`src/rtl/data_axi_bridge_pkg.sv`:
```
// Shared types and AXI constants for the data-side SRAM-like to AXI4 bridge.
package data_axi_bridge_pkg;

  // Bridge FSM encoding. Kept as plain constants so older tools and
  // waveform viewers see stable numeric values.
  typedef logic [2:0] bridge_state_t;

  localparam bridge_state_t ST_IDLE    = 3'd0;
  localparam bridge_state_t ST_RD_ADDR = 3'd1;
  localparam bridge_state_t ST_RD_DATA = 3'd2;
  localparam bridge_state_t ST_WR_REQ  = 3'd3;
  localparam bridge_state_t ST_WR_RESP = 3'd4;

  // Only single-beat INCR transfers are ever issued.
  localparam logic [1:0] AXI_BURST_INCR = 2'b01;
  localparam logic [7:0] AXI_LEN_SINGLE = 8'd0;

  // Convert the 2-bit request size (0 byte, 1 half, 2 word) to AXSIZE.
  function automatic logic [2:0] axi_size(input logic [1:0] req_size);
    return {1'b0, req_size};
  endfunction

endpackage

```
`src/rtl/data_axi_bridge_wr_pair.sv`:
```
// Tracks independent completion of the AW and W handshakes of one store.
// AW and W are offered together; each valid drops only after its own
// handshake, and done_o reports both complete, including same-cycle ones.
module axi_wr_pair
  import data_axi_bridge_pkg::*;
(
  input  logic clk,
  input  logic rst,
  input  logic clear_i,    // a new store is being accepted
  input  logic active_i,   // bridge is in the write-request phase
  input  logic awready_i,
  input  logic wready_i,
  output logic awvalid_o,
  output logic wvalid_o,
  output logic done_o
);

  logic aw_done_q, aw_done_d;
  logic w_done_q, w_done_d;
  logic aw_hs, w_hs;

  assign awvalid_o = active_i && !aw_done_q;
  assign wvalid_o  = active_i && !w_done_q;
  assign aw_hs     = awvalid_o && awready_i;
  assign w_hs      = wvalid_o && wready_i;
  assign done_o    = active_i && (aw_done_q || aw_hs) && (w_done_q || w_hs);

  // Next-state for the two done flags: clear on a new store, set on handshake.
  always_comb begin
    aw_done_d = aw_done_q;
    w_done_d  = w_done_q;
    if (clear_i) begin
      aw_done_d = 1'b0;
      w_done_d  = 1'b0;
    end else begin
      if (aw_hs) aw_done_d = 1'b1;
      if (w_hs)  w_done_d  = 1'b1;
    end
  end

  // Done-flag registers.
  always_ff @(posedge clk or posedge rst) begin
    if (rst) begin
      aw_done_q <= 1'b0;
      w_done_q  <= 1'b0;
    end else begin
      aw_done_q <= aw_done_d;
      w_done_q  <= w_done_d;
    end
  end

endmodule

```
`src/rtl/data_axi_bridge.sv`:
```
// Data-side bridge: SRAM-like req/addr_ok/data_ok port to a single-beat AXI4
// master. Exactly one transaction is outstanding, so loads and stores leave
// in program order. All AXI outputs derive from state and latched fields.
//
// Handshake semantics: an AXI channel transfers on a cycle where valid and
// ready are both high; a valid, once raised, holds with stable payload until
// that cycle. On the request side, addr_ok is the acceptance strobe for req
// and data_ok pulses once per accepted request with no back-pressure.
module data_axi_bridge
  import data_axi_bridge_pkg::*;
#(
  parameter logic [3:0] RD_ID = 4'd0,
  parameter logic [3:0] WR_ID = 4'd1
) (
  input  logic        clk,
  input  logic        reset,
  input  logic        req,
  input  logic        we,
  input  logic [1:0]  size,
  input  logic [3:0]  wstrb,
  input  logic [31:0] addr,
  input  logic [31:0] wdata,
  output logic        addr_ok,
  output logic        data_ok,
  output logic [31:0] rdata,
  output logic [3:0]  arid,
  output logic [31:0] araddr,
  output logic [7:0]  arlen,
  output logic [2:0]  arsize,
  output logic [1:0]  arburst,
  output logic        arvalid,
  input  logic        arready,
  input  logic [3:0]  rid,
  input  logic [31:0] rdata_axi,
  input  logic [1:0]  rresp,
  input  logic        rlast,
  input  logic        rvalid,
  output logic        rready,
  output logic [3:0]  awid,
  output logic [31:0] awaddr,
  output logic [7:0]  awlen,
  output logic [2:0]  awsize,
  output logic [1:0]  awburst,
  output logic        awvalid,
  input  logic        awready,
  output logic [3:0]  wid,
  output logic [31:0] wdata_axi,
  output logic [3:0]  wstrb_axi,
  output logic        wlast,
  output logic        wvalid,
  input  logic        wready,
  input  logic [3:0]  bid,
  input  logic [1:0]  bresp,
  input  logic        bvalid,
  output logic        bready
);

  bridge_state_t state_q, state_d;
  logic [31:0]   addr_q, addr_d;
  logic [31:0]   wdata_q, wdata_d;
  logic [3:0]    wstrb_q, wstrb_d;
  logic [1:0]    size_q, size_d;

  logic in_idle, in_rd_addr, in_rd_data, in_wr_req, in_wr_resp;
  logic accept, wr_clear, wr_done;

  // Response ID/status fields are not used: no error path exists.
  logic unused_resp;
  assign unused_resp = ^{rid, rresp, rlast, bid, bresp};

  assign in_idle    = (state_q == ST_IDLE);
  assign in_rd_addr = (state_q == ST_RD_ADDR);
  assign in_rd_data = (state_q == ST_RD_DATA);
  assign in_wr_req  = (state_q == ST_WR_REQ);
  assign in_wr_resp = (state_q == ST_WR_RESP);

  // A request is only taken in IDLE; holding req elsewhere does nothing.
  assign accept   = in_idle && req && !reset;
  assign wr_clear = accept && we;
  assign addr_ok  = accept;

  axi_wr_pair u_wr_pair (
    .clk       (clk),
    .rst       (reset),
    .clear_i   (wr_clear),
    .active_i  (in_wr_req),
    .awready_i (awready),
    .wready_i  (wready),
    .awvalid_o (awvalid),
    .wvalid_o  (wvalid),
    .done_o    (wr_done)
  );

  // Read address / data channel.
  assign arid    = RD_ID;
  assign araddr  = addr_q;
  assign arlen   = AXI_LEN_SINGLE;
  assign arsize  = axi_size(size_q);
  assign arburst = AXI_BURST_INCR;
  assign arvalid = in_rd_addr;
  assign rready  = in_rd_data;

  // Write address / data / response channel.
  assign awid      = WR_ID;
  assign awaddr    = addr_q;
  assign awlen     = AXI_LEN_SINGLE;
  assign awsize    = axi_size(size_q);
  assign awburst   = AXI_BURST_INCR;
  assign wid       = WR_ID;
  assign wdata_axi = wdata_q;
  assign wstrb_axi = wstrb_q;
  assign wlast     = 1'b1;
  assign bready    = in_wr_resp;

  // Completion is signalled in the same cycle as the R or B handshake.
  assign data_ok = (in_rd_data && rvalid) || (in_wr_resp && bvalid);
  assign rdata   = (in_rd_data && rvalid) ? rdata_axi : 32'd0;

  // FSM next-state and request-field latching.
  always_comb begin
    state_d = state_q;
    addr_d  = addr_q;
    wdata_d = wdata_q;
    wstrb_d = wstrb_q;
    size_d  = size_q;
    case (state_q)
      ST_IDLE: begin
        if (req) begin
          addr_d  = addr;
          wdata_d = wdata;
          wstrb_d = wstrb;
          size_d  = size;
          state_d = we ? ST_WR_REQ : ST_RD_ADDR;
        end
      end
      ST_RD_ADDR: if (arready) state_d = ST_RD_DATA;
      ST_RD_DATA: if (rvalid)  state_d = ST_IDLE;
      ST_WR_REQ:  if (wr_done) state_d = ST_WR_RESP;
      ST_WR_RESP: if (bvalid)  state_d = ST_IDLE;
      default:    state_d = ST_IDLE;
    endcase
  end

  // State and latched request registers.
  always_ff @(posedge clk or posedge reset) begin
    if (reset) begin
      state_q <= ST_IDLE;
      addr_q  <= 32'd0;
      wdata_q <= 32'd0;
      wstrb_q <= 4'd0;
      size_q  <= 2'd0;
    end else begin
      state_q <= state_d;
      addr_q  <= addr_d;
      wdata_q <= wdata_d;
      wstrb_q <= wstrb_d;
      size_q  <= size_d;
    end
  end

endmodule
```
`config.mk`:
```
export PLATFORM = asap7
export DESIGN_NAME = data_axi_bridge
export DESIGN_NICKNAME = d
export VERILOG_FILES = /design/src/rtl/data_axi_bridge_pkg.sv /design/src/rtl/data_axi_bridge_wr_pair.sv /design/src/rtl/data_axi_bridge.sv
export SDC_FILE = /design/constraint.sdc
export NUM_CORES = 1
export LEC_CHECK = 0
export ABC_AREA = 1
export BUFFER_PORTS_ARGS = -buffer_cell BUFx2_ASAP7_75t_R
export CORE_UTILIZATION = 25
export CORNER = BC
export DETAILED_ROUTE_END_ITERATION = 8
export GPL_TIMING_DRIVEN = 0
export PLACE_DENSITY = 0.54
export REMOVE_ABC_BUFFERS = 1
export SYNTH_ARGS = -nofsm -noshare
export SYNTH_HDL_FRONTEND = slang
export SYNTH_SLANG_ARGS = --single-unit
```
`constraint.sdc`:
```
# times in ps, capacitances in fF
create_clock -name clk -period 540 [get_ports clk]
set_input_delay 27 -clock clk [delete_from_list [all_inputs] [get_ports clk]]
set_output_delay 27 -clock clk [all_outputs]
set_load 5 [all_outputs]
```
; ---- Yosys cells after proc, flatten, opt, wreduce, memory -nomap -nowiden
; Index checks and enable logic that the tools add are counted.
[totals]
reg_bits = 75
elab_cells = 50
[classes]
n_eq_ne = 9
reduce_logical = 22
n_mux = 12
[op_table]
columns = operator, count
row1 = two-way mux 32 bit, 1
row2 = two-way mux 3 bit, 5
row3 = case mux 3 bit (5 select lines), 1
row4 = logical AND 1 bit, 11
row5 = "inequality test 2 bit, second input constant", 4
row6 = "== test 3 x 2 -> 1 bit, second input constant", 2
row7 = AND reduction 5 bit, 1
row8 = two-way mux 1 bit, 4
row9 = nonzero test 2 bit, 2
row10 = "== test 3 x 1 -> 1 bit, second input constant", 1
row11 = "== test 3 bit, second input constant", 1
row12 = zero test 1 bit, 3
row13 = zero test 3 bit, 1
row14 = logical OR 1 bit, 3
row15 = two-way mux 2 bit, 1
row16 = "inequality test 2 x 1 -> 1 bit, second input constant", 1
row17 = AND reduction 2 bit, 1

; ---- Depth between registers and ports, before layout
[logic_depth]
ltp_word = 8
mapped_depth = 9
mapped_depth_nobuf = 7

; ---- Modules after synthesis
; From an unflattened synthesis, not the netlist that was laid out.
[hier_totals]
cells_unflattened = 470
area_unflattened_um2 = 60.624
[by_module_without_submodules]
columns = module, cells_each, n_inst, seq_area_each_um2, area_each_um2
row1 = data_axi_bridge, 453, 1, 27.673, 58.378
row2 = axi_wr_pair, 17, 1, 0.758, 2.245

; ---- Worst setup path before layout
; No wires, ideal clock.
[synth_path]
path_type = input-to-reg
start = input port reset
end = register u_wr_pair.aw_done_q
arrival_ps = 272.5
path_slack_ps = 252.8
path_stages = 4
required_time_ps = 525.3
cell_sequence = INVx1 -> AND3x4 -> AND2x4 -> NOR2x2
[synth_between]
elab_chain_cells = 4
word_cells_on_any_way = 5
cone_classes = mux: 1 / reduce/logical: 4
[synth_rtl]
columns = element, line_no
row1 = from (decl), data_axi_bridge.sv:16  ; input logic reset,
row2 = zero test 1 bit (no source line) *, -
row3 = logical AND 1 bit *, data_axi_bridge.sv:78  ; assign accept = in_idle && req && !reset;
row4 = net addr_ok, data_axi_bridge.sv:23  ; output logic addr_ok,
row5 = logical AND 1 bit *, data_axi_bridge.sv:79  ; assign wr_clear = accept && we;
row6 = two-way mux 1 bit / nonzero test 2 bit (equally long branches), -
row7 = to (signal assigned), data_axi_bridge_wr_pair.sv:47  ; aw_done_q <= aw_done_d;
row8 = to (decl), data_axi_bridge_wr_pair.sv:18  ; logic aw_done_q, aw_done_d;
; Mark *: on every way through the listed nets, which the timed path passes. The rest lies on a longest branch.
; A chain may end at the register's enable or synchronous reset.

; ---- Worst setup path after layout
[layout_path]
start = register state_q[2]
end = output port addr_ok
[layout_between]
elab_chain_cells = 3
[layout_rtl]
columns = element, line_no
row1 = from (decl), data_axi_bridge.sv:58  ; bridge_state_t state_q, state_d;
row2 = from (signal assigned), data_axi_bridge.sv:153  ; state_q <= state_d;
row3 = zero test 3 bit, data_axi_bridge.sv:71  ; assign in_idle = (state_q == ST_IDLE);
row4 = logical AND 1 bit (2 in series), data_axi_bridge.sv:78
row5 = to (decl), data_axi_bridge.sv:23
; Every way passes these cells.

==> summary.md <==
| Metric | Value |
|---|---|
| Status | `finished, final reports clean` |
| Number of remaining DRC errors | `0` |
| Synth Area per Inst | `between 0.1 and 0.15 µm²` |
| P_leak | `around 42 nW` |
| Critical path endpoint category | `output pin` |
| Clock Sinks | `75` |
| Worst Setup Slack, final | `between 200 and 250 ps` |
| Switch Pwr | `0.695 mW` |
| Yosys reg bits | `75` |
| Wl on M2 | `658 µm` |
| Largest family of logic cells by synthesized area | `simple AND/OR/NAND/NOR gates` |
| IO Count | `a little over 300` |
| Final net count | `between 900 and 1000` |
| CTS tree | `done` |
| Num CTS Buffers | `9` |
| Crit path largest cell delay | `around 78 ps` |
| Die X | `17.8 µm` |
| Port bufs | `between 200 and 300` |
| Post-synth top area cell | `DFFASRHQNx1` |
| Slew HR | `0.286` |
| RSZ-0062 raised after global routing | `false` |
| Post-synthesis cell type count | `29` |
| CP Class | `register to output pin` |
| Routed wire per std cell | `around 1.8 µm` |
| Yosys warns | `1` |
| Power Density | `approximately 17000 mW/mm²` |
| Final hold slack | `2.63 ps` |
| Area of the mapped netlist | `between 60 and 70 µm²` |
| Die height | `17.8 µm` |
| Sequential element share of the synthesized area | `0.457` |
| Worst slew pin tran | `between 200 and 250 ps` |
| CTS Buffer Depth | `2` |
| Via-to-Cell Ratio | `between 5 and 6` |
| Final Max Slew Viols | `0` |
| H-tree Lvls | `3` |
| Switch share | `0.465` |
| Initial Utilization | `0.253` |
| Cell Int Power | `~0.8 mW` |
| Clock share of power | `0.107` |
| Fraction of layout instances using a drive strength above 1 | `0.524` |
| Ys flop type | `DFFASRHQNx1` |
| Clock transition at path regs | `approximately 17 ps` |
| TNS Setup | `0 ps` |
| Slowest CP cell | `NOR2x2` |
| Fmax | `3100 MHz` |
| Clk_skew | `around 2.5 ps` |
| M3 WL | `a little under 700 µm` |
| Simple-gate share of the synthesized area | `0.213` |
| First-iteration detailed-routing DRC count | `between 90 and 100` |
| Tot GR Track Use | `0.0620` |
| WL final | `between 1500 and 2000 µm` |
| Post-CTS Repair Setup Buffers | `0` |
| Buffer and inverter count on the worst path | `1` |
| Endpoints failing hold | `0` |
| Final HPWL DP | `around 1200 µm` |
| DIE AREA | `roughly 320 µm²` |
| Drt pass-1 iters | `4` |
| Critical Path, Cell by Cell | `NAND2x2, NOR2x2, AND3x4, BUFx2` |
| Max-Cap Viols | `0` |
| Post-CTS Hold Fix Bufs | `66` |
| Post-synthesis xor/xnor area fraction | `0` |
| Routed M4 length | `~230 µm` |
| Combinational group share of total power | `0.631` |
| Post-synthesis cell count | `472` |
| Adder-cell share of the synthesized area | `0` |
| Required time worst endpoint | `around 500 ps` |
| Grt ovf | `0` |
| Root Buffer | `BUFx4` |
| Area Overhead vs Synth | `41.1%` |
| Worst hold-check path type | `input pin to register` |
| CP arrival | `between 200 and 300 ps` |
| Core ar. | `around 250 µm²` |
| Final setup fails | `0` |
| Post_cts resized | `0` |
| Critical path startpoint category | `register` |
| RD Place Congestion | `around 0.56` |
| Power, Total | `between 1 and 1.5 mW` |
| Final min period | `between 300 and 400 ps` |
| Largest net degree at the start of global routing | `75` |
| Top cells by area, synth | `DFFASRHQNx1 (46%), AND3x1 (15%), AO21x2 (11%)` |
| Peak VDD IR | `around 4.5 mV` |
| # fillers | `~1300` |
| # diodes | `0` |
| Vias post-DR | `~5200` |
| CP delay by family, top | `simple AND/OR/NAND/NOR gates` |
| Worst-skew pair later-pin latency | `47 ps` |
| Critical path peak fanout | `74` |
| Cell Rows | `58` |
| Number of routed nets with antenna violations | `0` |
| Setup WS pre-CTS | `around 220 ps` |
| Register share of total power | `0.262` |
| Final period util | `0.597` |
| Complex-gate fraction of the synthesized area | `0.131` |
| Post-synth ARST share | `1.00` |
| Vias in the first global route | `5094` |
| Synth top area share | `0.457` |
| First-pass GRT wire length | `between 2000 and 3000 µm` |
## flip-flops by register name, indices dropped and copies added, names as in the netlist
signal               count
araddr                  32
state_q                  3
u_wr_pair.aw_done_q      1
wstrb_axi                4
u_wr_pair.w_done_q       1
size_q                   2
wdata_axi               32
## final timing paths
path | from | endpoint | slack [ps] | cells past startpoint
max | state_q[2] | addr_ok | 218 | 4
min | wdata[19] | wdata_axi[19] | 3 | 3
max reg2reg | state_q[2] | araddr[19] | 225 | 5
min reg2reg | wstrb_axi[1] | wstrb_axi[1] | 50 | 2
max in group asynchronous | reset | araddr[23] | 468 | 4
min in group asynchronous | reset | wstrb_axi[1] | 5 | 3
## per-stage QoR
stage	std cells	util	cell area, µm²
6_report	936	0.357	87.8
4_1_cts	933	0.356	87.6
5_1_grt	936	0.357	87.8
3_3_place_gp	849	0.326	80.2
3_5_place_dp	851	0.329	80.9
2_1_floorplan	480	-	58.4
## power by group through the flow
stage          sequential, mW  clock (mW)  combinational [mW]
2_1_floorplan           0.394           0               0.677
4_1_cts                 0.391       0.165               0.950
5_1_grt                 0.395       0.170               0.981
6_report                0.391       0.159               0.942
3_3_place_gp            0.398           0               0.935
3_5_place_dp            0.397           0               0.937
## cell usage after synthesis, types with 4 or more instances
master / count
AO21x2: 70
AND3x1: 104
NOR2x2: 5
BUFx2: 82
INVx1: 79
BUFx6f: 14
DFFASRHQNx1: 75
NOR3x1: 5
NAND2x1: 5
NOR2x1: 6
NAND2x2: 4
## layout by cell type (no fill, tap or decap)
cell,netlist,routed
BUFx2,82,325
NAND2x1,5,5
NAND3x1,2,2
AOI21x1,1,1
NOR2x1,6,6
AO21x1,1,1
BUFx12,0,2
AND2x4,2,2
INVx4,1,1
NOR2x2,5,5
INVx1,79,78
INVx5,1,1
AND3x4,1,1
BUFx16f,0,2
AO21x2,70,70
TIEHIx1,1,80
NAND3x2,1,1
AND3x1,104,104
AO31x2,1,1
BUFx8,0,2
DFFASRHQNx1,75,75
TIELOx1,1,30
INVx2,1,2
BUFx4,0,9
AO22x1,1,1
OAI21x1,2,2
OA21x2,2,2
NAND2x2,4,4
NOR3x1,5,5
## routing by layer
layer	up-vias	part of all wire	GRT usage
M1	2003	-	-
M2	2663	0.40	0.140
M3	423	0.42	0.109
M4	124	0.14	0.0388
M5	0	0.049	0.0213
M6	0	0	0
M7	-	0	0
## cell type report
class                      instances  area [µm²]  area share
tap                              116        3.38      0.0385
clock buffer                      16        1.95      0.0222
sequential                        75        28.4       0.324
multi-input combinational        213        21.4       0.244
timing repair buffer             324        24.1       0.275
tie                              110        4.81      0.0548
inverter                          82        3.72      0.0423
## tightest hold or removal path: cells and delay by family
kind,cells,cell delay (ps)
AO/OA/AOI/OAI,1,14
buffers and inverters,1,11
AND/OR/NAND/NOR,1,10
## logic make-up (layout without fill, tap and decap cells)
group | after synthesis | after routing
buffers and inverters | 182 | 422
and+or+nand+nor | 135 | 135
AOI/OAI and AO/OA | 78 | 78
DFF | 75 | 75
other | 2 | 110
Power figures use the tool's default switching activity.
